Note: the PDK is modified. The flow below ran on ASAP7 with modified .lib files, in which the cells' delays, pin capacitances and power were randomly rescaled. The results are therefore not those of the original ASAP7. The other PDK files (.lef, .gds, wire RC) are unchanged.

[src/rtl/kmc_clkctl.sv]
// ----------------------------------------------------------------------------
// kmc_clkctl -- KMC11 microcycle clock controller.
//
// Turns the maintenance-register controls (RUN, STEP, CRAM IN/OUT/WR) into
// the per-phase clock enables used by the sequencer and ALU. A microcycle
// is CLKDIV clocks long: fetch at phase 0, execute at phase CLKDIV-2 and
// PC update at phase CLKDIV-1. The next fetch therefore sees the updated PC.
//
// Parameter:
//   CLKDIV        clk cycles per microcycle (3..16)
//
// Ports:
//   clk           system clock
//   rst           asynchronous active-high reset
//   kmcINIT       synchronous device initialize (same effect as rst)
//   kmcRUN        run level from the maintenance CSR
//   kmcSTEP       step level; one microcycle per rising edge
//   kmcCRAMIN     execute the maintenance instruction (suppresses fetch)
//   kmcCRAMOUT    CRAM write enable from the maintenance CSR
//   kmcCRAMWR     CRAM write level; one write strobe per rising edge
//   kmcCRAMCLKEN  load CRAM output register (phase 0)
//   kmcALUCLKEN   clock ALU/registers/BRG (phase CLKDIV-2)
//   kmcPCCLKEN    advance or branch the PC (phase CLKDIV-1)
//   kmcCRAMWRSTB  one-clock CRAM write strobe
//   kmcBUSY       microcycle in progress
//   kmcPHASE      current phase (0 outside RUN/STEP)
// ----------------------------------------------------------------------------
module kmc_clkctl #(
   parameter int CLKDIV = 4
) (
   input  logic       clk,
   input  logic       rst,
   input  logic       kmcINIT,
   input  logic       kmcRUN,
   input  logic       kmcSTEP,
   input  logic       kmcCRAMIN,
   input  logic       kmcCRAMOUT,
   input  logic       kmcCRAMWR,
   output logic       kmcCRAMCLKEN,
   output logic       kmcALUCLKEN,
   output logic       kmcPCCLKEN,
   output logic       kmcCRAMWRSTB,
   output logic       kmcBUSY,
   output logic [3:0] kmcPHASE
);

   localparam logic [3:0] PH_ALU  = 4'(CLKDIV - 2);
   localparam logic [3:0] PH_LAST = 4'(CLKDIV - 1);

   typedef enum logic [1:0] {
      S_IDLE  = 2'd0,
      S_RUN   = 2'd1,
      S_STEP  = 2'd2,
      S_WRITE = 2'd3
   } state_t;

   state_t     state_q;
   logic [3:0] phase_q;
   logic [3:0] phase_d;
   logic       run_q;
   logic       step_q;
   logic       step_prev_q;
   logic       wr_q;
   logic       wr_prev_q;
   logic       step_rise;
   logic       wr_rise;
   logic       phase_last;

   // Edge detection works on the registered copies, so a rise observed in
   // one clock acts on the next edge and is gone one clock later: a rise
   // that arrives while the FSM is busy is simply lost.
   assign step_rise  = step_q & ~step_prev_q;
   assign wr_rise    = wr_q & ~wr_prev_q;
   assign phase_last = (phase_q == PH_LAST);
   assign phase_d    = phase_last ? 4'd0 : phase_q + 4'd1;

   always_ff @(posedge clk or posedge rst) begin
      if (rst) begin
         state_q     <= S_IDLE;
         phase_q     <= 4'd0;
         run_q       <= 1'b0;
         step_q      <= 1'b0;
         step_prev_q <= 1'b0;
         wr_q        <= 1'b0;
         wr_prev_q   <= 1'b0;
      end else if (kmcINIT) begin
         state_q     <= S_IDLE;
         phase_q     <= 4'd0;
         run_q       <= 1'b0;
         step_q      <= 1'b0;
         step_prev_q <= 1'b0;
         wr_q        <= 1'b0;
         wr_prev_q   <= 1'b0;
      end else begin
         run_q       <= kmcRUN;
         step_q      <= kmcSTEP;
         step_prev_q <= step_q;
         wr_q        <= kmcCRAMWR;
         wr_prev_q   <= wr_q;

         case (state_q)
            S_IDLE: begin
               phase_q <= 4'd0;
               if (run_q)
                  state_q <= S_RUN;
               else if (step_rise)
                  state_q <= S_STEP;
               else if (wr_rise && kmcCRAMOUT)
                  state_q <= S_WRITE;
            end
            // RUN is only re-examined at the end of a microcycle, so a
            // dropped RUN always lets the current microcycle complete.
            S_RUN: begin
               phase_q <= phase_d;
               if (phase_last && !run_q)
                  state_q <= S_IDLE;
            end
            S_STEP: begin
               phase_q <= phase_d;
               if (phase_last)
                  state_q <= S_IDLE;
            end
            S_WRITE: begin
               phase_q <= 4'd0;
               state_q <= S_IDLE;
            end
            default: begin
               phase_q <= 4'd0;
               state_q <= S_IDLE;
            end
         endcase
      end
   end

   // Enables decode directly from the state/phase registers.
   assign kmcBUSY      = (state_q == S_RUN) || (state_q == S_STEP);
   assign kmcCRAMCLKEN = kmcBUSY && (phase_q == 4'd0) && !kmcCRAMIN;
   assign kmcALUCLKEN  = kmcBUSY && (phase_q == PH_ALU);
   assign kmcPCCLKEN   = kmcBUSY && phase_last;
   assign kmcCRAMWRSTB = (state_q == S_WRITE);
   assign kmcPHASE     = phase_q;

endmodule

[config.mk]
export PLATFORM = asap7
export DESIGN_NAME = kmc_clkctl
export DESIGN_NICKNAME = d
export VERILOG_FILES = /design/src/rtl/kmc_clkctl.sv
export SDC_FILE = /design/constraint.sdc
export NUM_CORES = 1
export LEC_CHECK = 0
export BC_NLDM_LIB_FILES = /design/modified/asap7sc7p5t_AO_RVT_FF_nldm_211120.lib /design/modified/asap7sc7p5t_INVBUF_RVT_FF_nldm_220122.lib /design/modified/asap7sc7p5t_OA_RVT_FF_nldm_211120.lib /design/modified/asap7sc7p5t_SIMPLE_RVT_FF_nldm_211120.lib /design/modified/asap7sc7p5t_SEQ_RVT_FF_nldm_220123.lib
export BUFFER_PORTS_ARGS = -buffer_cell BUFx4_ASAP7_75t_R
export CORE_AREA = 1 1 5.1 5.3
export CORNER = BC
export DETAILED_ROUTE_END_ITERATION = 7
export DIE_AREA = 0 0 6.1 6.3
export PLACE_DENSITY = 0.74
export SYNTH_ARGS = -nofsm -noshare
export SYNTH_HDL_FRONTEND = slang
export SYNTH_SLANG_ARGS = --single-unit
[constraint.sdc]
# times in ps, capacitances in fF
create_clock -name clk -period 276 [get_ports clk]
set_input_delay 55.2 -clock clk [delete_from_list [all_inputs] [get_ports clk]]
set_output_delay 55.2 -clock clk [all_outputs]
set_load 2 [all_outputs]
[asap7_excerpts/config.mk]
# Some lines of asap7/config.mk
# The design's config.mk overrides what is set with ?=.
export DONT_USE_CELLS          = *x1p*_ASAP7* *xp*_ASAP7*
export DONT_USE_CELLS          += SDF* ICG*
export PLACE_DENSITY ?= 0.60
export MIN_ROUTING_LAYER       ?= M2
export MIN_CLK_ROUTING_LAYER   ?= M4
export MAX_ROUTING_LAYER       ?= M7
[asap7_excerpts/tech.lef]
# Some lines of asap7/lef/asap7_tech_1x_201209.lef
LAYER M2
  TYPE ROUTING ;
  DIRECTION HORIZONTAL ;
  WIDTH 0.018 ;
  PITCH 0.045 0.036 ;
END M2
LAYER M3
  TYPE ROUTING ;
  DIRECTION VERTICAL ;
  PITCH 0.036 ;
  WIDTH 0.018 ;
END M3
LAYER M4
  TYPE ROUTING ;
  DIRECTION HORIZONTAL ;
  PITCH 0.048 ;
  WIDTH 0.024 ;
END M4
LAYER M5
  TYPE ROUTING ;
  DIRECTION VERTICAL ;
  PITCH 0.048 ;
  WIDTH 0.024 ;
END M5
LAYER M6
  TYPE ROUTING ;
  DIRECTION HORIZONTAL ;
  PITCH 0.064 ;
  WIDTH 0.032 ;
END M6
LAYER M7
  TYPE ROUTING ;
  DIRECTION VERTICAL ;
  PITCH 0.064 ;
  WIDTH 0.032 ;
  TYPE ROUTING ;
  DIRECTION VERTICAL ;
END M7
# Some lines of asap7/lef/asap7sc7p5t_28_R_1x_220121a.lef
SITE asap7sc7p5t
  CLASS CORE ;
  SIZE 0.054 BY 0.270 ;
END asap7sc7p5t
[asap7_excerpts/setRC.tcl]
# Some lines of asap7/setRC.tcl
# kohm/um and fF/um, for estimates until the routed wires are extracted.
set_layer_rc -layer M2 -resistance 4.62311E-02 -capacitance 1.84542E-01
set_layer_rc -layer M3 -resistance 3.63251E-02 -capacitance 1.53955E-01
set_layer_rc -layer M4 -resistance 2.03083E-02 -capacitance 1.89434E-01
set_layer_rc -layer M5 -resistance 1.93005E-02 -capacitance 1.71593E-01
set_layer_rc -layer M6 -resistance 1.18619E-02 -capacitance 1.76146E-01
set_layer_rc -layer M7 -resistance 1.25311E-02 -capacitance 1.47030E-01
set_wire_rc -signal -resistance 3.23151E-02 -capacitance 1.73323E-01
set_wire_rc -clock -resistance 5.13971E-02 -capacitance 1.44549E-01
[asap7_excerpts/modified/cells.lib]
/* modified .lib (not the original values) */
/* An excerpt, not the whole library; the values are the modified ones that the flow read. Cells:
   for some kinds of gate, the type with the most total area after synthesis. Some cells of the
   worst setup path after layout are included. Some of that path's arcs have their delay table, with
   only the index points near the path's slews and loads. The other tables are samples, cut to their
   first index points. Units and nominal conditions, the same in each file, are given once. Other
   cells, attributes and tables are omitted. */
/* /design/modified/asap7sc7p5t_AO_RVT_FF_nldm_211120.lib (modified) */
library (asap7sc7p5t_AO_RVT_FF_nldm_211120) {
  delay_model : table_lookup;
  capacitive_load_unit (1,ff);
  leakage_power_unit : "1pW";
  time_unit : "1ps";
  voltage_unit : "1V";
  nom_voltage : 0.77;
  lu_table_template (delay_template_7x7_x1) {
    variable_1 : input_net_transition;
    variable_2 : total_output_net_capacitance;
  }
  cell (AO21x1_ASAP7_75t_R) {
    area : 0.08748;
    leakage_power () {
      value : 59.871;
    }
    pin (Y) {
      direction : output;
      function : "(A1 * A2) + (B)";
      max_capacitance : 46.08;
      timing () {
        related_pin : "A1";
        timing_sense : positive_unate;
        timing_type : combinational;
        cell_rise (delay_template_7x7_x1) {
          index_1 ("5, 10");
          index_2 ("0.72, 1.44, 2.88");
          values ( \
            "9.72135, 11.5147, 14.7269", \
            "10.4135, 12.2098, 15.4178" \
          );
        }
      }
    }
    pin (A1) {
      direction : input;
      capacitance : 0.545607;
      rise_capacitance : 0.545607;
      fall_capacitance : 0.538205;
    }
    pin (A2) {
      direction : input;
      capacitance : 0.558072;
      rise_capacitance : 0.558072;
      fall_capacitance : 0.557921;
    }
    pin (B) {
      direction : input;
      capacitance : 0.558327;
      rise_capacitance : 0.5516;
      fall_capacitance : 0.558327;
    }
  }
}
/* /design/modified/asap7sc7p5t_INVBUF_RVT_FF_nldm_220122.lib (modified) */
library (asap7sc7p5t_INVBUF_RVT_FF_nldm_211120) {
  lu_table_template (delay_template_7x7_x1) {
    variable_1 : input_net_transition;
    variable_2 : total_output_net_capacitance;
  }
  power_lut_template (power_template_7x7_x1) {
    variable_1 : input_transition_time;
    variable_2 : total_output_net_capacitance;
  }
  cell (BUFx4_ASAP7_75t_R) {
    area : 0.10206;
    pin (Y) {
      direction : output;
      function : "A";
      max_capacitance : 184.32;
      timing () {
        related_pin : "A";
        timing_sense : positive_unate;
        timing_type : combinational;
        cell_rise (delay_template_7x7_x1) {
          index_1 ("5, 10");
          index_2 ("2.88, 5.76");
          values ( \
            "17.4035, 19.9908", \
            "18.9081, 21.5574" \
          );
        }
      }
    }
    pin (A) {
      direction : input;
      capacitance : 0.500491;
      rise_capacitance : 0.500491;
      fall_capacitance : 0.500081;
    }
  }
  cell (INVx1_ASAP7_75t_R) {
    area : 0.04374;
    leakage_power () {
      value : 30.0069;
    }
    pin (Y) {
      direction : output;
      function : "!A";
      max_capacitance : 46.08;
      timing () {
        related_pin : "A";
        timing_sense : negative_unate;
        timing_type : combinational;
        cell_rise (delay_template_7x7_x1) {
          index_1 ("5, 10");
          index_2 ("0.72, 1.44, 2.88");
          values ( \
            "5.35398, 7.38976, 11.3761", \
            "6.87759, 9.12331, 13.0917" \
          );
        }
      }
      internal_power () {
        related_pin : "A";
        rise_power (power_template_7x7_x1) {
          index_1 ("5, 10");
          index_2 ("0.72, 1.44, 2.88");
          values ( \
            "0.110841, 0.114156, 0.116876", \
            "0.106721, 0.108716, 0.110735" \
          );
        }
      }
    }
    pin (A) {
      direction : input;
      capacitance : 0.533298;
      rise_capacitance : 0.533269;
      fall_capacitance : 0.533298;
    }
  }
}
/* /design/modified/asap7sc7p5t_OA_RVT_FF_nldm_211120.lib (modified) */
library (asap7sc7p5t_OA_RVT_FF_nldm_211120) {
  lu_table_template (delay_template_7x7_x1) {
    variable_1 : input_net_transition;
    variable_2 : total_output_net_capacitance;
  }
  cell (OA211x2_ASAP7_75t_R) {
    area : 0.11664;
    leakage_power () {
      value : 64.8233;
    }
    pin (Y) {
      direction : output;
      function : "(A1 * B * C) + (A2 * B * C)";
      max_capacitance : 92.16;
      timing () {
        related_pin : "A1";
        timing_sense : positive_unate;
        timing_type : combinational;
        cell_rise (delay_template_7x7_x1) {
          index_1 ("5, 10, 20");
          index_2 ("1.44, 2.88");
          values ( \
            "13.7449, 15.7929", \
            "14.7529, 16.7329", \
            "16.6936, 18.7217" \
          );
        }
      }
    }
    pin (A1) {
      direction : input;
      capacitance : 0.551989;
      rise_capacitance : 0.547372;
      fall_capacitance : 0.551989;
    }
    pin (A2) {
      direction : input;
      capacitance : 0.581827;
      rise_capacitance : 0.581468;
      fall_capacitance : 0.581827;
    }
    pin (B) {
      direction : input;
      capacitance : 0.445757;
      rise_capacitance : 0.445757;
      fall_capacitance : 0.438897;
    }
    pin (C) {
      direction : input;
      capacitance : 0.456206;
      rise_capacitance : 0.456206;
      fall_capacitance : 0.447925;
    }
  }
}
/* /design/modified/asap7sc7p5t_SIMPLE_RVT_FF_nldm_211120.lib (modified) */
library (asap7sc7p5t_SIMPLE_RVT_FF_nldm_250407) {
  lu_table_template (delay_template_7x7) {
    variable_1 : input_net_transition;
    variable_2 : total_output_net_capacitance;
  }
  power_lut_template (power_template_7x7) {
    variable_1 : input_transition_time;
    variable_2 : total_output_net_capacitance;
  }
  cell (AND2x2_ASAP7_75t_R) {
    area : 0.08748;
    cell_leakage_power : 74.9394;
    leakage_power () {
      value : 74.9394;
    }
    pin (Y) {
      direction : output;
      function : "(A * B)";
      max_capacitance : 92.16;
      internal_power () {
        related_pin : "B";
        rise_power (power_template_7x7) {
          index_1 ("5, 10");
          index_2 ("1.44, 2.88, 5.76");
          values ( \
            "0.739167, 0.76385, 0.787608", \
            "0.72799, 0.749565, 0.775727" \
          );
        }
      }
    }
    pin (A) {
      direction : input;
      capacitance : 0.497664;
      rise_capacitance : 0.497664;
      fall_capacitance : 0.487728;
    }
    pin (B) {
      direction : input;
      capacitance : 0.50777;
      rise_capacitance : 0.507002;
      fall_capacitance : 0.50777;
    }
  }
  cell (AND3x2_ASAP7_75t_R) {
    area : 0.10206;
    pin (Y) {
      direction : output;
      function : "(A * B * C)";
      max_capacitance : 92.16;
      timing () {
        related_pin : "C";
        timing_sense : positive_unate;
        timing_type : combinational;
        cell_rise (delay_template_7x7) {
          index_1 ("5, 10, 20");
          index_2 ("1.44, 2.88");
          values ( \
            "23.7798, 27.1219", \
            "24.5744, 27.9116", \
            "26.0309, 29.3698" \
          );
        }
      }
    }
    pin (A) {
      direction : input;
      capacitance : 0.575631;
      rise_capacitance : 0.574873;
      fall_capacitance : 0.575631;
    }
    pin (B) {
      direction : input;
      capacitance : 0.538855;
      rise_capacitance : 0.538855;
      fall_capacitance : 0.529188;
    }
    pin (C) {
      direction : input;
      capacitance : 0.568056;
      rise_capacitance : 0.568056;
      fall_capacitance : 0.557635;
    }
  }
  cell (AND4x1_ASAP7_75t_R) {
    area : 0.10206;
    pin (Y) {
      direction : output;
      function : "(A * B * C * D)";
      max_capacitance : 46.08;
      timing () {
        related_pin : "D";
        timing_sense : positive_unate;
        timing_type : combinational;
        cell_rise (delay_template_7x7) {
          index_1 ("10, 20");
          index_2 ("0.72, 1.44, 2.88");
          values ( \
            "25.2369, 28.5251, 34.0381", \
            "26.4226, 29.7103, 35.2192" \
          );
        }
      }
    }
    pin (A) {
      direction : input;
      capacitance : 0.578679;
      rise_capacitance : 0.577621;
      fall_capacitance : 0.578679;
    }
    pin (B) {
      direction : input;
      capacitance : 0.540196;
      rise_capacitance : 0.540196;
      fall_capacitance : 0.530918;
    }
    pin (C) {
      direction : input;
      capacitance : 0.538658;
      rise_capacitance : 0.538658;
      fall_capacitance : 0.528556;
    }
    pin (D) {
      direction : input;
      capacitance : 0.554449;
      rise_capacitance : 0.554449;
      fall_capacitance : 0.543706;
    }
  }
  cell (NOR2x1_ASAP7_75t_R) {
    area : 0.08748;
    cell_leakage_power : 26.6063;
    leakage_power () {
      value : 26.6063;
    }
    pin (Y) {
      direction : output;
      function : "(!A * !B)";
      max_capacitance : 46.08;
      timing () {
        related_pin : "A";
        timing_sense : negative_unate;
        timing_type : combinational;
        cell_rise (delay_template_7x7) {
          index_1 ("5, 10, 20");
          index_2 ("0.72, 1.44, 2.88");
          values ( \
            "5.01103, 6.40619, 9.13493", \
            "5.91112, 7.35081, 10.0932", \
            "7.07073, 8.78723, 11.8345" \
          );
        }
      }
    }
    pin (A) {
      direction : input;
      capacitance : 1.11123;
      rise_capacitance : 1.07381;
      fall_capacitance : 1.11123;
    }
    pin (B) {
      direction : input;
      capacitance : 1.12627;
      rise_capacitance : 1.12627;
      fall_capacitance : 1.12427;
    }
  }
  cell (OR3x1_ASAP7_75t_R) {
    area : 0.08748;
    cell_leakage_power : 49.5086;
    leakage_power () {
      value : 49.5086;
    }
    pin (Y) {
      direction : output;
      function : "(A) + (B) + (C)";
      max_capacitance : 46.08;
      timing () {
        related_pin : "A";
        timing_sense : positive_unate;
        timing_type : combinational;
        cell_rise (delay_template_7x7) {
          index_1 ("5, 10");
          index_2 ("0.72, 1.44, 2.88");
          values ( \
            "9.08683, 10.9802, 14.5289", \
            "10.3669, 12.2626, 15.8182" \
          );
        }
      }
    }
    pin (A) {
      direction : input;
      capacitance : 0.738675;
      rise_capacitance : 0.738675;
      fall_capacitance : 0.737288;
    }
    pin (B) {
      direction : input;
      capacitance : 0.692901;
      rise_capacitance : 0.67965;
      fall_capacitance : 0.692901;
    }
    pin (C) {
      direction : input;
      capacitance : 0.730283;
      rise_capacitance : 0.715474;
      fall_capacitance : 0.730283;
    }
  }
  cell (TIEHIx1_ASAP7_75t_R) {
    area : 0.04374;
    cell_leakage_power : 0.579447;
    leakage_power () {
      value : 0.579447;
    }
    pin (H) {
      direction : output;
      function : "1";
    }
  }
  cell (XOR2x2_ASAP7_75t_R) {
    area : 0.16038;
    cell_leakage_power : 99.3636;
    leakage_power () {
      value : 99.3636;
    }
    pin (Y) {
      direction : output;
      function : "(A * !B) + (!A * B)";
      max_capacitance : 92.16;
      timing () {
        related_pin : "B";
        timing_sense : non_unate;
        timing_type : combinational;
        cell_rise (delay_template_7x7) {
          index_1 ("20, 40, 80");
          index_2 ("2.88, 5.76");
          values ( \
            "28.4976, 32.6113", \
            "32.5614, 36.6697", \
            "38.5041, 42.6203" \
          );
        }
      }
    }
    pin (A) {
      direction : input;
      capacitance : 0.756828;
      rise_capacitance : 0.698226;
      fall_capacitance : 0.756828;
    }
    pin (B) {
      direction : input;
      capacitance : 0.822122;
      rise_capacitance : 0.822122;
      fall_capacitance : 0.817152;
    }
  }
}
/* /design/modified/asap7sc7p5t_SEQ_RVT_FF_nldm_220123.lib (modified) */
library (asap7sc7p5t_SEQ_RVT_FF_nldm_220123) {
  lu_table_template (delay_template_7x7) {
    variable_1 : input_net_transition;
    variable_2 : total_output_net_capacitance;
  }
  power_lut_template (passive_power_template_7x1) {
    variable_1 : input_transition_time;
  }
  cell (DFFASRHQNx1_ASAP7_75t_R) {
    area : 0.37908;
    leakage_power () {
      value : 108.682;
    }
    pin (QN) {
      direction : output;
      function : "IQN";
      max_capacitance : 46.08;
      timing () {
        related_pin : "CLK";
        timing_sense : non_unate;
        timing_type : rising_edge;
        cell_rise (delay_template_7x7) {
          index_1 ("5, 10, 20");
          index_2 ("2.88, 5.76");
          values ( \
            "32.8768, 39.7482", \
            "33.9617, 40.8317", \
            "35.8842, 42.7563" \
          );
        }
      }
    }
    pin (CLK) {
      direction : input;
      capacitance : 0.442774;
      rise_capacitance : 0.442774;
      fall_capacitance : 0.442603;
      internal_power () {
        when : "(!D * !RESETN * !SETN * !QN)";
        rise_power (passive_power_template_7x1) {
          index_1 ("5, 10");
          values ( \
            "0.377985, 0.372516" \
          );
        }
      }
    }
    pin (D) {
      direction : input;
      capacitance : 0.548618;
      rise_capacitance : 0.548618;
      fall_capacitance : 0.54605;
    }
    pin (RESETN) {
      direction : input;
      capacitance : 0.70656;
      rise_capacitance : 0.70656;
      fall_capacitance : 0.704267;
    }
    pin (SETN) {
      direction : input;
      capacitance : 1.02472;
      rise_capacitance : 1.02266;
      fall_capacitance : 1.02472;
    }
    ff (IQN,IQNN) {
      clear : "!SETN";
      clocked_on : "CLK";
      next_state : "!D";
      preset : "!RESETN";
    }
  }
}
(results with the modified .lib)
-- Word-level counts from Yosys, hierarchy flattened
Cells that the tools add are included.
- mux-type cells: 15
- $add $sub $neg: 1
- equal/unequal tests: 8
- reduce and logical (&&, ||, !) cells: 14
- bitwise operators: 4
- operators by type and width (operator ; count):
    two-way mux 2 bit ; 6
    equality test 4 x 2 -> 1 bit, second input constant ; 2
    two-way mux 4 bit ; 2
    case mux 2 bit (4 select lines) ; 1
    case mux 4 bit (2 select lines) ; 1
    logical AND 1 bit ; 6
    inequality test 3 bit, second input constant ; 2
    two-way mux 1 bit ; 5
    inequality test 5 bit, second input constant ; 1
    adder 4 x 1 -> 4 bit, second input constant ; 1
    equality test 2 bit, second input constant ; 2
    logical NOT 4 bit ; 1
    OR reduction 2 bit ; 2
    AND reduction 3 bit ; 1
    AND 1 bit ; 2
    equality test 2 x 1 -> 1 bit, second input constant ; 1
    logical NOT 1 bit ; 2
    logical NOT 2 bit ; 1
    inverter 1 bit ; 2
    logical OR 1 bit ; 1
- output and inout port bits: 9
- input bits: 8
- logic and storage cells: 49
- bits in registers: 11

-- Logic depth before layout (Yosys ltp)
- word-level depth: 8
- mapped depth: 4
- mapped depth without buffers: 4

-- Least setup slack after synthesis
No wires, ideal clock.
- path type: reg2out
- start: register state_q[1]
- end: output port kmcCRAMCLKEN
- buffers on the path: 0
- arrival time: 120.6 ps
- path slack: 100.2 ps
- stages on the path, launching flop included: 4
- data required time: 220.8 ps
- path through: DFFASRHQNx1 > XOR2x2 > AND4x1 > AND3x2
- word-level cells in the longest chain between the ends: 4
- elaborated cells on any way between the ends: 5
- those cells by class: eq/ne (2); reduce/logical (3)
- ends and longest elaborated chain (element ; line ; RTL):
    from (decl) ; 57 ; state_t state_q;
    from (signal assigned) ; 79 ; state_q <= S_IDLE;
    from (signal assigned) ; 87 ; state_q <= S_IDLE;
    from (signal assigned) ; 105 ; state_q <= S_RUN;
    equality test 2 x 1 -> 1 bit / equality test 2 bit (equally long branches) ; 136 ; assign kmcBUSY = (state_q == S_RUN) || (state_q == S_STEP);
    logical OR 1 bit * ; 136 ;
    named net kmcBUSY ; 43 ; output logic kmcBUSY,
    logical AND 1 bit * (2 in series) ; 137 ; assign kmcCRAMCLKEN = kmcBUSY && (phase_q == 4'd0) && !kmcCRAMIN;
    to (decl) ; 39 ; output logic kmcCRAMCLKEN,
The timed path passes the listed nets; every way through them passes the cells marked *.

-- Final worst setup path
- start: register state_q[1]
- end: output port kmcCRAMCLKEN
- word-level cells in the longest chain between the ends: 4
- elaborated cells on any way between the ends: 5
- those cells by class: eq/ne (2); reduce/logical (3)
- ends and longest elaborated chain (element ; line):
    equality test 2 x 1 -> 1 bit / equality test 2 bit (equally long branches) ; 136
    logical OR 1 bit * ; 136
    logical AND 1 bit * (2 in series) ; 137
Every way passes the cells marked *; elsewhere a longest branch is shown, timed or not.

-- Use of the excerpt's cells after synthesis
- cells by type (cell type ; count ; area (um^2)):
    DFFASRHQNx1 ; 11 ; 4.170
    AND2x2 ; 7 ; 0.612
    INVx1 ; 12 ; 0.525
    NOR2x1 ; 4 ; 0.350
    XOR2x2 ; 2 ; 0.321
    OR3x1 ; 3 ; 0.262
    OA211x2 ; 2 ; 0.233
    AO21x1 ; 2 ; 0.175
    AND3x2 ; 1 ; 0.102
    AND4x1 ; 1 ; 0.102
    TIEHIx1 ; 1 ; 0.044
    other types (6) ; 9 ; 0.991
    total ; 55 ; 7.888

-- Slew, load and delay along the final worst setup path
Loads are pin plus wire capacitance. Wire resistance can move a delay away from a plain table lookup.
- path type: reg2out
- clock arrival at the launching flip-flop: 27.2 ps
- arc by arc (cell type ; timing arc ; edges ; input wire delay (ps) ; input slew (ps) ; output load (fF) ; cell delay (ps) ; output arrival (ps)):
    DFFASRHQNx1 ; CLK->QN ; rise->rise ; 0.0 ; 13.2 ; 4.48 ; 38.2 ; 65.4
    XOR2x2 ; B->Y ; rise->rise ; 0.2 ; 27.1 ; 3.67 ; 31.0 ; 96.5
    AND4x1 ; D->Y ; rise->rise ; 0.3 ; 14.7 ; 1.42 ; 28.9 ; 125.8
    AND3x2 ; C->Y ; rise->rise ; 0.2 ; 16.9 ; 0.56 ; 23.5 ; 149.5
    BUFx4 ; A->Y ; rise->rise ; 0.0 ; 8.8 ; 2.13 ; 17.8 ; 167.4
- arrival time: 167.5 ps
- data required time: 220.8 ps
- path slack: 53.3 ps

(results with the modified .lib)
==> metrics.txt <==
status=finished, final reports clean; Worst R2R Path Depth=3; average wire per standard cell=1.18 um; power share of the clock group=24.5%; sequential area share after synthesis=52.9%; num ports=17; via/cell ratio=5.03; VDD IR-drop max=2.80 mV; Critical Path Start=state_q[1]; Hold Path Origin=wr_q; CP Max Fanout=6; Hold Crit Depth=1; number of remaining DRC errors=0; clock sink total=11; post-CTS setup buffers=0; R2R Setup Slk=148 ps; GRT Util Overall=4.87%; synth top area cells=DFFASRHQNx1, AND2x2, INVx1, NOR2x1, XOR2x2; number of cell rows=15; CTS root buf=BUFx2; Max Root-Sink Buffers=2; max-cap viol count=0; share of cells above drive strength 1=41.2%; Post-CTS Hold Buffers=0; routability cong.=0.488; Setup Viol. Count Final=0; Hold Path End=wr_prev_q; Worst-Skew Late Latency=27 ps; Worst Tran Pin Value=58.8 ps; Die W=6.10 um; Internal Power=0.0888 mW; Worst-path clk slew=13 ps; crit path time final=223 ps; RSZ-0062 raised after global routing=false; Multi-input gate area=3.15 um2; Setup Skew=1.50 ps; min-delay worst type=register to register; period utilisation layout=80.7%; post-synth cell types=17; DRT Wirelength=136 um; 1st-iter DRT viols=8; total die area=38.4 um2; Power, Total=0.128 mW; PD cells=11500 mW/mm2; wl on M2=47 um; first-pass GRT wire length=225 um; Nets=94; worst r2r src=state_q[1]; NetSw=0.0388 mW; WL M4=18 um; Reg power frac=44.0%; commonest non-fill, non-tap cell in the layout=BUFx4; Setup Crit Path Kind=register to output pin; post-synth top area cell=DFFASRHQNx1; f_max=4.49 GHz; die height=6.30 um; syn_area_per_cell=0.143 um2; CTS H-Tree Depth=1; Logic pwr share=31.6%; DR vias=579; CP startpoint kind=register; Mapped Area=7.89 um2; most frequent cells in the layout=BUFx4, INVx1, DFFASRHQNx1, TIEHIx1, AND2x2; Floorplan Core Area=16.4 um2; dpl hpwl=115 um; relative slew slack=81.6%; WP data required=221 ps; Worst Setup End Kind=output pin; switching share of total power=30.4%; Critical Path AT=168 ps; Final Max Slew Viols=0; Pre-antenna DRT Iters=2; fillers=85; Syn Inst Count=55; vias in the first global route=523; setup TNS=0 ps; FF+latch area=4.17 um2; DR WL M3=65 um; TritonCTS buffer count=3; I/O Buffers=16; ANT cells=0; r2r endpoint=kmcPHASE[2]; Initial Util=48.1%; area share of the leading cell type in the synthesized netlist=52.9%; Area growth syn-to-layout=41.0%; post-CTS resize count=0; Fin. Hold Viols=0; Antenna Violating Nets Remaining=0; P_leak=3.90 nW; grt total ovfl=0; CTS tree=built; largest net degree at the start of global routing=12; number of synthesized register bits=11; yosys warns=1
==> metrics by stage <==
stage | area [um2] | hold WS (ps) | setup slack, ps | std cells | util [%]
3_3_place_gp | 10.8 | 27.0 | 86.2 | 111 | 66.0
3_5_place_dp | 10.8 | 27.0 | 84.0 | 111 | 66.0
6_report | 11.1 | 27.3 | 53.3 | 115 | 67.8
2_1_floorplan | 8.33 | 26.0 | 100 | 65 | -
4_1_cts | 11.1 | 27.1 | 54.1 | 115 | 67.8
5_1_grt | 11.1 | 28.4 | 49.7 | 115 | 67.8
==> cell usage after synthesis <==
library cell,instances
INVx1,12
DFFASRHQNx1,11
AND2x2,7
NOR2x1,4
AND3x1,3
OR3x1,3
AND4x2,2
AO21x1,2
OA211x2,2
XOR2x2,2
AND3x2,1
AND4x1,1
AND5x1,1
AO32x1,1
OR4x1,1
TIEHIx1,1
XNOR2x2,1
==> critical path: stages, from the launching register on <==
cell	delay (ps)
DFFASRHQNx1	38
XOR2x2	31
AND4x1	29
AND3x2	24
BUFx4	18
==> layout make-up <==
class                           instances  share of cell area, %
Tap cell                               30                   7.86
Clock buffer                            4                   2.62
Inverter                               12                   4.72
Sequential cell                        11                   37.5
Timing Repair Buffer                   16                   14.7
Multi-Input combinational cell         31                   28.3
Tie cell                               11                   4.33
==> power groups by stage <==
stage | clock network [mW] | logic, mW | registers, mW
finish | 0.0312 | 0.0403 | 0.0561
global route | 0.0328 | 0.0419 | 0.0564
CTS | 0.0311 | 0.0404 | 0.0560
detailed placement | 0 | 0.0403 | 0.0570
global placement | 0 | 0.0398 | 0.0567
floorplan | 0 | 0.0295 | 0.0563
==> worst max path at each step <==
| stage | end | slack (ps) | depth (start not counted) |
|---|---|---|---|
| final | kmcCRAMCLKEN | 53 | 4 |
| after global routing | kmcCRAMCLKEN | 50 | 4 |
| after CTS | kmcCRAMCLKEN | 54 | 4 |
| after detailed placement | kmcCRAMCLKEN | 84 | 4 |
| after global placement | kmcCRAMCLKEN | 86 | 4 |
| after floorplan | kmcCRAMCLKEN | 100 | 3 |
==> cell families after synthesis <==
family          synth area share, %
compound gates                 6.65
xor+xnor                       6.10
buf+inv                        6.65
flops                          52.9
other cells                   0.555
simple gates                   27.2
==> routing by layer <==
| layer | vias up | global-route usage [%] | share of wire [%] |
|---|---|---|---|
| M6 | 0 | 0 | 0 |
| M7 | - | 0 | 0 |
| M2 | 295 | 10.5 | 35 |
| M4 | 9 | 2.41 | 13 |
| M1 | 227 | - | - |
| M3 | 48 | 8.54 | 48 |
| M5 | 0 | 2.83 | 3.7 |
==> flip-flops by register name (all words and copies together), names as in the netlist <==
| register | cells |
|---|---|
| step_q | 1 |
| wr_prev_q | 1 |
| wr_q | 1 |
| step_prev_q | 1 |
| run_q | 1 |
| kmcPHASE | 4 |
| state_q | 2 |
No activity file was read; power rests on OpenSTA's default activity.
